### src/rtl/vram_arb_if.sv
// vram_arb_if: display, write-requester, clear-engine and VRAM port A signals of the arbiter.
interface vram_arb_if #(parameter int AW = 15, parameter int DW = 12);
  logic          hen;
  logic          ven;
  logic [AW-1:0] disp_raddr;
  logic          wreq0;
  logic          wreq1;
  logic [AW-1:0] waddr0;
  logic [AW-1:0] waddr1;
  logic [DW-1:0] wdata0;
  logic [DW-1:0] wdata1;
  logic          wack0;
  logic          wack1;
  logic          clr_start;
  logic [DW-1:0] clr_color;
  logic          clr_busy;
  logic          clr_done;
  logic          wr_err;
  logic [AW-1:0] vram_addr;
  logic          vram_we;
  logic [DW-1:0] vram_din;
  modport slave (
    input  hen, ven, disp_raddr, wreq0, wreq1, waddr0, waddr1, wdata0, wdata1, clr_start, clr_color,
    output wack0, wack1, clr_busy, clr_done, wr_err, vram_addr, vram_we, vram_din
  );
  modport master (
    output hen, ven, disp_raddr, wreq0, wreq1, waddr0, waddr1, wdata0, wdata1, clr_start, clr_color,
    input  wack0, wack1, clr_busy, clr_done, wr_err, vram_addr, vram_we, vram_din
  );
endinterface

### src/rtl/vram_arb.sv
// vram_arb: VRAM port A arbiter; display reads own active video, blanking is shared
// between the screen-clear engine and two round-robin write requesters.
module vram_arb #(
  parameter int AW    = 15,
  parameter int DW    = 12,
  parameter int DEPTH = 30000
) (
  input logic       pclk,
  input logic       rstn,
  vram_arb_if.slave bus
);
  typedef enum logic {IDLE, CLEAR} state_t;
  state_t        r_state, w_state;
  logic [AW-1:0] r_cnt, w_cnt, r_addr, w_addr;
  logic [DW-1:0] r_color, w_color, r_din, w_din;
  logic          r_ptr, w_ptr, r_we, w_we, r_ack0, r_ack1, r_done, r_err, w_err;
  logic          w_active, w_cw, w_last, w_start, w_free, w_e0, w_e1, w_g0, w_g1, w_v0, w_v1;

  always_comb begin
    w_active = bus.hen & bus.ven;
    w_start  = (r_state == IDLE) & bus.clr_start;
    w_cw     = ~w_active & (r_state == CLEAR);
    w_last   = w_cw & (r_cnt == AW'(DEPTH - 1));
    // a requester acked last cycle still shows wreq high, so it must sit this one out
    w_e0     = bus.wreq0 & ~r_ack0;
    w_e1     = bus.wreq1 & ~r_ack1;
    w_free   = ~w_active & (r_state == IDLE) & ~bus.clr_start;
    w_g0     = w_free & w_e0 & (~w_e1 | ~r_ptr);
    w_g1     = w_free & w_e1 & (~w_e0 | r_ptr);
    w_v0     = bus.waddr0 < AW'(DEPTH);
    w_v1     = bus.waddr1 < AW'(DEPTH);
    w_addr   = w_cw ? r_cnt : w_g0 ? bus.waddr0 : w_g1 ? bus.waddr1 : bus.disp_raddr;
    w_din    = w_cw ? r_color : w_g0 ? bus.wdata0 : w_g1 ? bus.wdata1 : r_din;
    w_we     = w_cw | (w_g0 & w_v0) | (w_g1 & w_v1);
    w_err    = r_err | (w_g0 & ~w_v0) | (w_g1 & ~w_v1);
    w_ptr    = (w_g0 | w_g1) ? w_g0 : r_ptr;
    w_state  = w_start ? CLEAR : w_last ? IDLE : r_state;
    w_cnt    = w_start ? '0 : (w_cw & ~w_last) ? r_cnt + 1'b1 : r_cnt;
    w_color  = w_start ? bus.clr_color : r_color;
  end

  always_ff @(posedge pclk or negedge rstn) begin
    if (!rstn) begin
      r_state <= IDLE;
      r_cnt   <= '0;
      r_color <= '0;
      r_ptr   <= 1'b0;
      r_addr  <= '0;
      r_din   <= '0;
      r_we    <= 1'b0;
      r_ack0  <= 1'b0;
      r_ack1  <= 1'b0;
      r_done  <= 1'b0;
      r_err   <= 1'b0;
    end else begin
      r_state <= w_state;
      r_cnt   <= w_cnt;
      r_color <= w_color;
      r_ptr   <= w_ptr;
      r_addr  <= w_addr;
      r_din   <= w_din;
      r_we    <= w_we;
      r_ack0  <= w_g0;
      r_ack1  <= w_g1;
      r_done  <= w_last;
      r_err   <= w_err;
    end
  end

  assign bus.vram_addr = r_addr;
  assign bus.vram_we   = r_we;
  assign bus.vram_din  = r_din;
  assign bus.wack0     = r_ack0;
  assign bus.wack1     = r_ack1;
  assign bus.clr_busy  = (r_state == CLEAR);
  assign bus.clr_done  = r_done;
  assign bus.wr_err    = r_err;
endmodule

### src/flat_wrapper.sv
// flat-port wrapper written by rule: the top's interface ports become plain ports
module vram_arb_flat 
#(
  parameter int AW    = 15,
  parameter int DW    = 12,
  parameter int DEPTH = 30000
)
  (pclk, rstn, bus_hen, bus_ven, bus_disp_raddr, bus_wreq0, bus_wreq1, bus_waddr0, bus_waddr1, bus_wdata0, bus_wdata1, bus_clr_start, bus_clr_color, bus_wack0, bus_wack1, bus_clr_busy, bus_clr_done, bus_wr_err, bus_vram_addr, bus_vram_we, bus_vram_din);
  vram_arb_if #(.AW(AW), .DW(DW)) bus_i ();
  input logic pclk;
  input logic rstn;
  input wire logic [$bits(bus_i.hen)-1:0] bus_hen;
  input wire logic [$bits(bus_i.ven)-1:0] bus_ven;
  input wire logic [$bits(bus_i.disp_raddr)-1:0] bus_disp_raddr;
  input wire logic [$bits(bus_i.wreq0)-1:0] bus_wreq0;
  input wire logic [$bits(bus_i.wreq1)-1:0] bus_wreq1;
  input wire logic [$bits(bus_i.waddr0)-1:0] bus_waddr0;
  input wire logic [$bits(bus_i.waddr1)-1:0] bus_waddr1;
  input wire logic [$bits(bus_i.wdata0)-1:0] bus_wdata0;
  input wire logic [$bits(bus_i.wdata1)-1:0] bus_wdata1;
  input wire logic [$bits(bus_i.clr_start)-1:0] bus_clr_start;
  input wire logic [$bits(bus_i.clr_color)-1:0] bus_clr_color;
  output wire logic [$bits(bus_i.wack0)-1:0] bus_wack0;
  output wire logic [$bits(bus_i.wack1)-1:0] bus_wack1;
  output wire logic [$bits(bus_i.clr_busy)-1:0] bus_clr_busy;
  output wire logic [$bits(bus_i.clr_done)-1:0] bus_clr_done;
  output wire logic [$bits(bus_i.wr_err)-1:0] bus_wr_err;
  output wire logic [$bits(bus_i.vram_addr)-1:0] bus_vram_addr;
  output wire logic [$bits(bus_i.vram_we)-1:0] bus_vram_we;
  output wire logic [$bits(bus_i.vram_din)-1:0] bus_vram_din;
  assign bus_i.hen = bus_hen;
  assign bus_i.ven = bus_ven;
  assign bus_i.disp_raddr = bus_disp_raddr;
  assign bus_i.wreq0 = bus_wreq0;
  assign bus_i.wreq1 = bus_wreq1;
  assign bus_i.waddr0 = bus_waddr0;
  assign bus_i.waddr1 = bus_waddr1;
  assign bus_i.wdata0 = bus_wdata0;
  assign bus_i.wdata1 = bus_wdata1;
  assign bus_i.clr_start = bus_clr_start;
  assign bus_i.clr_color = bus_clr_color;
  assign bus_wack0 = bus_i.wack0;
  assign bus_wack1 = bus_i.wack1;
  assign bus_clr_busy = bus_i.clr_busy;
  assign bus_clr_done = bus_i.clr_done;
  assign bus_wr_err = bus_i.wr_err;
  assign bus_vram_addr = bus_i.vram_addr;
  assign bus_vram_we = bus_i.vram_we;
  assign bus_vram_din = bus_i.vram_din;
  vram_arb #(.AW(AW), .DW(DW), .DEPTH(DEPTH)) u_core (.pclk(pclk), .rstn(rstn), .bus(bus_i));
endmodule
### config.mk
export PLATFORM = ihp-sg13g2
export DESIGN_NAME = vram_arb_flat
export DESIGN_NICKNAME = d
export VERILOG_FILES = /design/src/rtl/vram_arb_if.sv /design/src/rtl/vram_arb.sv /design/src/flat_wrapper.sv
export SDC_FILE = /design/constraint.sdc
export NUM_CORES = 1
export LEC_CHECK = 0
export BUFFER_PORTS_ARGS = -buffer_cell sg13g2_buf_4
export CORE_ASPECT_RATIO = 0.5
export CORE_MARGIN = 17
export CORE_UTILIZATION = 46
export CTS_CLUSTER_DIAMETER = 120
export CTS_CLUSTER_SIZE = 8
export DETAILED_ROUTE_END_ITERATION = 10
export GPL_TIMING_DRIVEN = 0
export PLACE_DENSITY = 0.77
export SLEW_MARGIN = 20
export SYNTH_ARGS = -nofsm -noshare
export SYNTH_HDL_FRONTEND = slang
export SYNTH_SLANG_ARGS = --single-unit
### constraint.sdc
create_clock -name pclk -period 1.6 [get_ports pclk]
set_input_delay 0.48 -clock pclk [delete_from_list [all_inputs] [get_ports pclk]]
set_output_delay 0.48 -clock pclk [all_outputs]
set_load 0.02 [all_outputs]
==> results of run 1 <==
==> metrics by stage <==
stage / cell area [um2] / hold WS, ns / worst slack [ns] / power [mW]
2_1_floorplan: 5760 / 0.298 / 0.233 / 2.77
3_3_place_gp: 7500 / 0.277 / 0.0327 / 3.11
3_5_place_dp: 7670 / 0.284 / -0.471 / 3.14
4_1_cts: 8450 / 0.293 / 0.00632 / 5.20
5_1_grt: 8470 / 0.303 / 0.0108 / 5.34
6_report: 8470 / 0.293 / 0.0804 / 5.16
==> registers in the layout (all words and copies together) (netlist names) <==
name / cells
u_core.bus.clr_busy: 1
u_core.bus.clr_done: 1
u_core.bus.vram_addr: 15
u_core.bus.vram_din: 12
u_core.bus.vram_we: 1
u_core.bus.wack0: 1
u_core.bus.wack1: 1
u_core.bus.wr_err: 1
u_core.r_cnt: 15
u_core.r_color: 12
u_core.r_ptr: 1
==> worst max-delay path by stage <==
| stage | from | end | slack (ns) | cells after the start |
|---|---|---|---|---|
| 6_report | bus_wreq0 | u_core.bus.vram_addr[11] | 0.08 | 11 |
| 5_1_grt | bus_wreq0 | u_core.bus.vram_addr[11] | 0.01 | 11 |
| 4_1_cts | bus_wreq0 | u_core.bus.vram_addr[11] | 0.006 | 11 |
| 3_5_place_dp | bus_wreq0 | u_core.bus.vram_addr[11] | -0.47 | 11 |
| 3_3_place_gp | bus_wreq1 | u_core.bus.vram_addr[10] | 0.03 | 8 |
| 2_1_floorplan | bus_wreq1 | u_core.bus.vram_addr[11] | 0.23 | 7 |
==> kinds of logic after synthesis <==
kind of cell	count (synthesis)	share of synthesized area [%]
flip-flops	61	51.9
multiplexers	41	12.9
XOR/XNOR	10	2.52
AND/OR/NAND/NOR	113	16.7
AO/OA/AOI/OAI	45	8.85
buffers and inverters	59	7.09
==> layout by cell type, fill, tap and decap left out <==
cell	count
and3_1	2
nor2b_1	5
or3_1	1
a22oi_1	13
a21oi_1	7
nor3_1	9
buf_8	3
nand2_2	1
a221oi_1	13
or2_1	8
xnor2_1	10
nor2_2	2
and4_1	2
dfrbpq_2	1
buf_2	5
inv_1	47
nor2_1	32
nand2b_1	6
nand3b_1	3
nand4_1	3
dfrbpq_1	60
buf_16	16
o21ai_1	10
buf_1	27
buf_4	126
mux2_1	41
a21o_1	2
and2_1	6
nand2_1	27
nand3_1	6
==> worst max-delay path, stage by stage <==
cell and delay [ns]:
buf_4 0.07, nor2b_1 0.13, nand4_1 0.15, buf_4 0.13, buf_4 0.11, buf_8 0.09, buf_2 0.12, buf_2 0.11
buf_2 0.13, nor2_1 0.09, a221oi_1 0.05
==> routing by layer <==
| layer | global-route usage (%) | routed length (um) | vias to the layer above |
|---|---|---|---|
| Metal2 | 22.6 | 7780 | 1285 |
| Metal3 | 13.6 | 5670 | 71 |
| Metal4 | 0 | 369 | 2 |
| Metal5 | 0 | 31 | - |
| Metal1 | - | - | 1485 |
==> final cells by class <==
type | count | area (um2)
Fill cell | 522 | 3470
Sequential cell | 61 | 2990
Multi-Input combinational cell | 209 | 2360
Timing Repair Buffer | 145 | 1950
Clock buffer | 17 | 749
Inverter | 44 | 240
Buffer | 15 | 169
Clock inverter | 3 | 16.3
==> timing repair <==
item / 4_1_cts / 5_1_grt
pin swaps: 0 / 1
gates resized for setup: 5 / 4
setup endpoints to repair: 12 / 12
setup buffers: 0 / 1
==> power by group through the flow <==
stage          Sequential (mW)  Clock (mW)  Combinational [mW]
3_5_place_dp              2.47           0               0.663
5_1_grt                   2.48        2.14               0.723
2_1_floorplan             2.51           0               0.253
6_report                  2.46        2.04               0.660
4_1_cts                   2.46        2.07               0.666
3_3_place_gp              2.47           0               0.641
==> out/results.txt, run 1 <==
# hold bufs at CTS: 0
CP Class: in -> reg
Top FF cell, synth: dfrbpq_1
Vias in the first global route: 3,050
Std-Cell Rows: 20
Avg Inst Size Synth: 17.5 um2
Most numerous cell in the Yosys netlist: dfrbpq_1
Die Wd: 192 um
R2r worst-path depth: 9
Gr usage total: 8.79%
Hold Path Depth: 1
DRT Wirelength: 13.9 mm
Diode count: 0
Root buf cell: buf_8
Pwr/cell area: 609 nW/um2
IO Pins: 121
DIE AREA: 21,700 um2
Detail Route Antenna Nets: 0
Clock skew: 0.00516 ns
Warnings from Yosys: 1
Status: finished, violations left
Num CTS Buffers: 17
Post-synthesis sequential area ratio: 51.9%
Worst Path Max Fanout: 8
Final global-route overflow total: 0
Sw Share: 18.0%
H-tree depth: 4
Max Slew Vio Count: 0
Worst r2r src: u_core.bus.wack1
Skew-Pair Late Insertion Delay: 0.29 ns
Min-Delay Endpoint: u_core.bus.wr_err
Total core area: 11,900 um2
CP endpoint kind: flip-flop
Drt initial violations: 207
HP Start: u_core.bus.wr_err
Utilization after layout: 71.0%
Tmin final: 1.52 ns
PortBufs: 120
Area leader, netlist: dfrbpq_1
First-pass GRT wire length: 21.3 mm
Critical path startpoint category: primary input
Max cap viols: 0
CP Data Required Time: 1.75 ns
Final std cells w/o fill: 494
Combinational share of power: 12.8%
Cell area after synthesis: 5760 um2
Failing checks: max-fanout violations
Post-synth top cells: 61 x dfrbpq_1, 44 x inv_1, 41 x mux2_1
CTS clk-pin slew, worst paths: 0.03 ns
Reg power frac: 47.6%
Leak Pwr: 300 nW
Internal: 4.23 mW
Worst path arrival time: 1.67 ns
P_sw: 0.930 mW
Initial antenna violation count: 0
Worst Max-Slew Pin Slew: 0.276 ns
Mapped Nets: 417
Slew HR: 89.0%
Layout overhead on the synthesized area: 47.2%
FF-to-FF End: u_core.bus.vram_addr[10]
Wire length per cell: 28.0 um
Final hold vios: 0
Nets: 581
RSZ-0062 raised after global routing: no
Area contributors post-synth: dfrbpq_1 52%, mux2_1 13%, inv_1 4.2%
Final Setup Violations: 0
Cell count after synthesis: 329
CTS max path bufs: 2
Peak Freq: 658 MHz
TNS Setup: 0 ns
Gpl congestion: 0.511
HP Class: reg -> reg
Clk pwr share: 39.6%
Max VDD drop: 5780 uV
Die height: 113 um
Flops & latches, synth: 61
DR vias: 2,843
N_taps: 0
Starting Density: 48.2%
Count of cell types in the netlist: 28
HPWL after DPL: 11.2 mm
Clock net sink count: 61
CTS tree: built
DRC viols: 0
Synth top area share: 51.9%
Largest net degree at the start of global routing: 17
DR pass1 iterations: 4
Setup slack, reg-to-reg: 0.14 ns
Final Cycle Share: 95.0%
Vias per Instance: 5.76
Placed insts: 473
Max-fanout violation count: 1
Ratio of cells with drive above 1 in the final layout: 31.2%
Power figures use the tool's default switching activity.
==> run 2: changes to the inputs <==
--- a/config.mk
+++ b/config.mk
@@ -6,14 +6,15 @@
 export NUM_CORES = 1
 export LEC_CHECK = 0
 export BUFFER_PORTS_ARGS = -buffer_cell sg13g2_buf_4
+export CAP_MARGIN = 15
 export CORE_ASPECT_RATIO = 0.5
-export CORE_MARGIN = 17
+export CORE_MARGIN = 20
 export CORE_UTILIZATION = 46
 export CTS_CLUSTER_DIAMETER = 120
 export CTS_CLUSTER_SIZE = 8
 export DETAILED_ROUTE_END_ITERATION = 10
 export GPL_TIMING_DRIVEN = 0
-export PLACE_DENSITY = 0.77
+export PLACE_DENSITY_LB_ADDON = 0.15
 export SLEW_MARGIN = 20
 export SYNTH_ARGS = -nofsm -noshare
 export SYNTH_HDL_FRONTEND = slang
==> out/results.txt, run 2 (synthesis gave the netlist of run 1 again) <==
HPWL after DPL: 12.0 mm (was 11.2 mm)
Most common cell after layout, fill and taps aside: buf_4 (unchanged)
Root buf cell: buf_8 (unchanged)
Final Cycle Share: 96.1% (was 95.0%)
Leak Pwr: 297 nW (was 300 nW)
Vias per Instance: 5.93 (was 5.76)
Worst Max-Slew Pin Slew: 0.295 ns (was 0.276 ns)
Max VDD drop: 7470 uV (was 5780 uV)
Tmin final: 1.54 ns (was 1.52 ns)
P_sw: 0.945 mW (was 0.930 mW)
Final hold vios: 0 (unchanged)
Initial antenna violation count: 0 (unchanged)
Seq. cell area: 2990 um2 (unchanged)
Clock skew: 0.00632 ns (was 0.00516 ns)
Final std cells w/o fill: 495 (was 494)
Clk pwr share: 39.5% (was 39.6%)
CTS max path bufs: 2 (unchanged)
Worst Path Max Fanout: 8 (unchanged)
DRC viols: 0 (unchanged)
Starting Density: 48.2% (unchanged)
Std-Cell Rows: 20 (unchanged)
Die Wd: 198 um (was 192 um)
Skew-Pair Late Insertion Delay: 0.29 ns (about the same)
IO Pins: 121 (unchanged)
Max-fanout violation count: 1 (unchanged)
Combinational share of power: 12.9% (was 12.8%)
DR vias: 2,933 (was 2,843)
CP cell instances: buf_4, nand2_2, nand4_1, buf_4, buf_4, buf_8, buf_2, buf_2, buf_2, nor2_1, a221oi_1 (was buf_4, nor2b_1, nand4_1, buf_4, buf_4, buf_8, buf_2, buf_2, buf_2, nor2_1, a221oi_1)
Gpl congestion: 0.564 (was 0.511)
Vias in the first global route: 3,131 (was 3,050)
Slew HR: 88.2% (was 89.0%)
CP delay by family, top: buffers and inverters (unchanged)
Final Cell Area: 8500 um2 (was 8470 um2)
Most frequent cells in the layout: 125 x buf_4, 60 x dfrbpq_1, 47 x inv_1 (was 126 x buf_4, 60 x dfrbpq_1, 47 x inv_1)
Internal: 4.24 mW (was 4.23 mW)
Gr usage total: 8.72% (was 8.79%)
Worst path arrival time: 1.67 ns (about the same)
Nets: 582 (was 581)
Largest net degree at the start of global routing: 17 (unchanged)
Final global-route overflow total: 0 (unchanged)
CP Buf/Inv Count: 7 (unchanged)
Num CTS Buffers: 17 (unchanged)
Utilization after layout: 71.2% (was 71.0%)
Total core area: 11,900 um2 (unchanged)
Failing checks: max-fanout violations (unchanged)
Placed insts: 474 (was 473)
Pwr/cell area: 609 nW/um2 (about the same)
Clock net sink count: 61 (unchanged)
Placed cell area: 7680 um2 (was 7670 um2)
CTS tree: built (unchanged)
Wire length per cell: 30.0 um (was 28.0 um)
CP Class: in -> reg (unchanged)
Die height: 119 um (was 113 um)
Fillers: 529 (was 522)
PortBufs: 120 (unchanged)
N_taps: 0 (unchanged)
Layout overhead on the synthesized area: 47.7% (was 47.2%)
Status: finished, violations left (unchanged)
DRT Wirelength: 14.9 mm (was 13.9 mm)
Diode count: 0 (unchanged)
CP endpoint kind: flip-flop (unchanged)
Reg power frac: 47.5% (was 47.6%)
First-pass GRT wire length: 22.8 mm (was 21.3 mm)
Sw Share: 18.2% (was 18.0%)
DIE AREA: 23,600 um2 (was 21,700 um2)
TNS Setup: 0 ns (unchanged)
Max Slew Vio Count: 0 (unchanged)
HP Class: reg -> reg (unchanged)
Detail Route Antenna Nets: 0 (unchanged)
Peak Freq: 650 MHz (was 658 MHz)
DR pass1 iterations: 4 (unchanged)
H-tree depth: 4 (unchanged)
Critical path startpoint category: primary input (unchanged)
Slowest stage delay, CP: 0.14 ns (was 0.15 ns)
Tot Pwr: 5.18 mW (was 5.16 mW)
Ratio of cells with drive above 1 in the final layout: 31.7% (was 31.2%)
Slowest CP cell: buf_4 (was nand4_1)
Drt initial violations: 170 (was 207)
Max cap viols: 0 (unchanged)
# hold bufs at CTS: 0 (unchanged)
Area of the multi-input gates: 2370 um2 (was 2360 um2)
CTS clk-pin slew, worst paths: 0.03 ns (about the same)
CP Data Required Time: 1.73 ns (was 1.75 ns)
Final Setup Violations: 0 (unchanged)
Setup slack, reg-to-reg: 0.09 ns (was 0.14 ns)
## run 2: worst paths after layout
path                       depth (start not counted)                 from                        to
min reg2reg                                        1    u_core.bus.wr_err         u_core.bus.wr_err
min in group asynchronous                          2                 rstn   u_core.bus.vram_addr[2]
max reg2reg                                        9  u_core.bus.clr_busy  u_core.bus.vram_addr[10]
max in group asynchronous                          4                 rstn        u_core.bus.vram_we
min                                                1    u_core.bus.wr_err         u_core.bus.wr_err
max                                               11              bus_ven  u_core.bus.vram_addr[10]
## run 2: timing repair
action                                  in CTS  in global routing
endpoints found under the setup margin      14                 10
pin swaps                                    2                  3
setup buffers                                0                  1
resized for setup                            8                  5
## run 2: power groups by stage
| stage | Combinational [mW] | Clock (mW) | Sequential (mW) |
|---|---|---|---|
| global placement | 0.640 | 0 | 2.46 |
| CTS | 0.677 | 2.06 | 2.46 |
| finish | 0.670 | 2.05 | 2.46 |
| floorplan | 0.253 | 0 | 2.51 |
| global route | 0.727 | 2.13 | 2.48 |
| detailed placement | 0.672 | 0 | 2.47 |
## run 2: through the flow
stage          setup WS [ns]  hold WS [ns]
2_1_floorplan          0.233         0.298
3_3_place_gp         -0.0214         0.278
3_5_place_dp          -0.573         0.282
4_1_cts               0.0106         0.293
5_1_grt             -0.00968         0.309
6_report              0.0620         0.293
## run 2: final cells by class
type                            instances  area share (%)
Clock inverter                          3           0.192
Inverter                               44            2.82
Buffer                                 15            1.99
Sequential cell                        61            35.2
Multi-Input combinational cell        209            27.9
Timing Repair Buffer                  146            23.1
Clock buffer                           17            8.82
## run 2: per-layer routing
| metal | wire length (um) | track usage, % |
|---|---|---|
| Metal5 | 20 | 0 |
| Metal4 | 303 | 0 |
| Metal3 | 6340 | 13.5 |
| Metal2 | 8200 | 22.5 |
==> run 3: changes to the inputs <==
--- a/config.mk
+++ b/config.mk
@@ -9,11 +9,12 @@
 export CAP_MARGIN = 15
 export CORE_ASPECT_RATIO = 0.5
 export CORE_MARGIN = 20
-export CORE_UTILIZATION = 46
+export CORE_UTILIZATION = 45
 export CTS_CLUSTER_DIAMETER = 120
 export CTS_CLUSTER_SIZE = 8
 export DETAILED_ROUTE_END_ITERATION = 10
 export GPL_TIMING_DRIVEN = 0
+export HOLD_SLACK_MARGIN = 0.05
 export PLACE_DENSITY_LB_ADDON = 0.15
 export SLEW_MARGIN = 20
 export SYNTH_ARGS = -nofsm -noshare
==> out/results.txt, run 3 (synthesis gave the netlist of run 1 again) <==
Status: finished, violations left (unchanged)
Failing checks: max-fanout violations (unchanged)
DR vias: 2,875 (was 2,933)
Worst Path Max Fanout: 8 (unchanged)
Worst path arrival time: 1.63 ns (was 1.67 ns)
Final global-route overflow total: 0 (unchanged)
Critical path startpoint category: primary input (unchanged)
Peak Freq: 661 MHz (was 650 MHz)
Tmin final: 1.51 ns (was 1.54 ns)
Die height: 120 um (was 119 um)
Detail Route Antenna Nets: 0 (unchanged)
Diode count: 0 (unchanged)
CTS tree: built (unchanged)
# hold bufs at CTS: 0 (unchanged)
Cell seen most often among critical-path stages: buf_4
Max cap viols: 0 (unchanged)
PortBufs: 120 (unchanged)
CP endpoint kind: flip-flop (unchanged)
H-tree depth: 4 (unchanged)
Final Setup Violations: 0 (unchanged)
Starting Density: 47.8% (was 48.2%)
Total core area: 12,000 um2 (was 11,900 um2)
Num CTS Buffers: 17 (unchanged)
Min-Delay Endpoint: u_core.bus.wr_err (unchanged)
Largest net degree at the start of global routing: 17 (unchanged)
HP Start: u_core.bus.wr_err (unchanged)
Tot Pwr: 5.21 mW (was 5.18 mW)
Skew-Pair Late Insertion Delay: 0.29 ns (about the same)
N_taps: 0 (unchanged)
Slowest CP cell: a221oi_1 (was buf_4)
RSZ-0062 raised after global routing: no
CP delay by family, top: buffers and inverters (unchanged)
Max-fanout violation count: 1 (unchanged)
R2r worst-path depth: 9 (unchanged)
TNS Setup: 0 ns (unchanged)
CP Data Required Time: 1.72 ns (was 1.73 ns)
Initial antenna violation count: 0 (unchanged)
Placed insts: 473 (was 474)
Layout overhead on the synthesized area: 47.1% (was 47.7%)
Slowest stage delay, CP: 0.19 ns (was 0.14 ns)
Fillers: 529 (unchanged)
CP Buf/Inv Count: 5 (was 7)
First-pass GRT wire length: 22.3 mm (was 22.8 mm)
DRT Wirelength: 15.0 mm (was 14.9 mm)
Vias per Instance: 5.83 (was 5.93)
CP Class: in -> reg (unchanged)
DIE AREA: 24,000 um2 (was 23,600 um2)
DRC viols: 0 (unchanged)
Final Cycle Share: 94.6% (was 96.1%)
Pre-CTS setup slack: -0.552 ns (was -0.573 ns)
Wire length per cell: 30.3 um (was 30.0 um)
Max VDD drop: 32,100 uV (was 7470 uV)
Most frequent cells in the layout: 124 x buf_4, 60 x dfrbpq_1, 47 x inv_1 (was 125 x buf_4, 60 x dfrbpq_1, 47 x inv_1)
Clock skew: 0.00402 ns (was 0.00632 ns)
Final hold vios: 0 (unchanged)
Std-Cell Rows: 20 (unchanged)
HP Class: reg -> reg (unchanged)
Setup slack, reg-to-reg: 0.12 ns (was 0.09 ns)
Nets: 580 (was 582)
Die Wd: 200 um (was 198 um)
Worst Max-Slew Pin Slew: 0.305 ns (was 0.295 ns)
FF-to-FF End: u_core.bus.vram_addr[10] (unchanged)
CP cell instances: buf_4, nand2b_1, nand3b_1, a21oi_1, buf_4, buf_8, buf_8, buf_4, mux2_1, a221oi_1 (was buf_4, nand2_2, nand4_1, buf_4, buf_4, buf_8, buf_2, buf_2, buf_2, nor2_1, a221oi_1)
Final std cells w/o fill: 493 (was 495)
HPWL after DPL: 12.0 mm (about the same)
Gpl congestion: 0.518 (was 0.564)
Vias in the first global route: 3,029 (was 3,131)
Leak Pwr: 307 nW (was 297 nW)
Slew HR: 87.8% (was 88.2%)
CTS max path bufs: 2 (unchanged)
Most common cell after layout, fill and taps aside: buf_4 (unchanged)
Drt initial violations: 189 (was 170)
Utilization after layout: 70.3% (was 71.2%)
Root buf cell: buf_8 (unchanged)
Fin worst setup slack: 0.0865 ns (was 0.0620 ns)
Ratio of cells with drive above 1 in the final layout: 30.8% (was 31.7%)
Max Slew Vio Count: 0 (unchanged)
Gr usage total: 8.50% (was 8.72%)
Hold Path Depth: 1 (unchanged)
Pwr/cell area: 615 nW/um2 (was 609 nW/um2)
Worst r2r src: u_core.bus.clr_busy (unchanged)
Clock net sink count: 61 (unchanged)
CTS clk-pin slew, worst paths: 0.03 ns (about the same)
DR pass1 iterations: 4 (unchanged)
IO Pins: 121 (unchanged)
==> run 3: cell count changes in the layout (fill, tap and decap cells not counted) <==
| cell | change |
|---|---|
| a21oi_1 | +1 |
| buf_4 | -1 |
| nor2b_1 | +1 |
| a21oi_2 | -1 |
| buf_1 | +1 |
| buf_2 | -2 |
| nor2b_2 | -1 |
==> run 3: worst max-delay path by stage <==
| stage | from | end | slack [ns] | cells past startpoint |
|---|---|---|---|---|
| 4_1_cts | u_core.bus.clr_busy | u_core.bus.vram_addr[10] | 0.04 | 9 |
| 5_1_grt | bus_clr_start | u_core.r_color[9] | 0.003 | 7 |
| 3_3_place_gp | bus_wreq1 | u_core.bus.vram_addr[10] | -0.01 | 8 |
| 2_1_floorplan | bus_wreq1 | u_core.bus.vram_addr[11] | 0.23 | 7 |
| 3_5_place_dp | bus_wreq1 | u_core.bus.vram_addr[10] | -0.55 | 10 |
| 6_report | bus_wreq1 | u_core.bus.vram_addr[10] | 0.09 | 10 |
==> run 3: through the flow <==
stage	instance area (um2)	hold WS, ns
2_1_floorplan	5760	0.298
3_3_place_gp	7500	0.280
3_5_place_dp	7670	0.278
4_1_cts	8450	0.288
5_1_grt	8470	0.295
6_report	8470	0.287
==> run 3: area by class of cell <==
cell class                      count  area (um2)  share of cell area (%)
Buffer                             15         169                    1.99
Sequential cell                    61        2990                    35.3
Timing Repair Buffer              144        1940                    22.9
Multi-Input combinational cell    209        2360                    27.9
Clock buffer                       17         749                    8.85
Clock inverter                      3        16.3                   0.193
Inverter                           44         240                    2.83
==> run 3: repair_timing <==
| item | in CTS | in global routing |
|---|---|---|
| setup endpoints to repair | 7 | 8 |
| resized for setup | 4 | 3 |
| endpoints found under the hold margin | 0 | 0 |
| setup buffers | 0 | 0 |
| pin swaps | 0 | 1 |
==> run 3: where the power goes <==
part           internal [mW]  total, mW  switching [mW]
registers               2.36       2.46           0.100
logic                  0.372      0.680           0.308
clock network           1.50       2.06           0.564
total                   4.23       5.21           0.971
==> run 3: metal layers <==
layer	wire [um]	track usage, %	vias to the layer above
Metal5	0	0	-
Metal4	326	0	0
Metal3	6310	12.8	68
Metal2	8320	22.5	1326
Metal1	-	-	1481
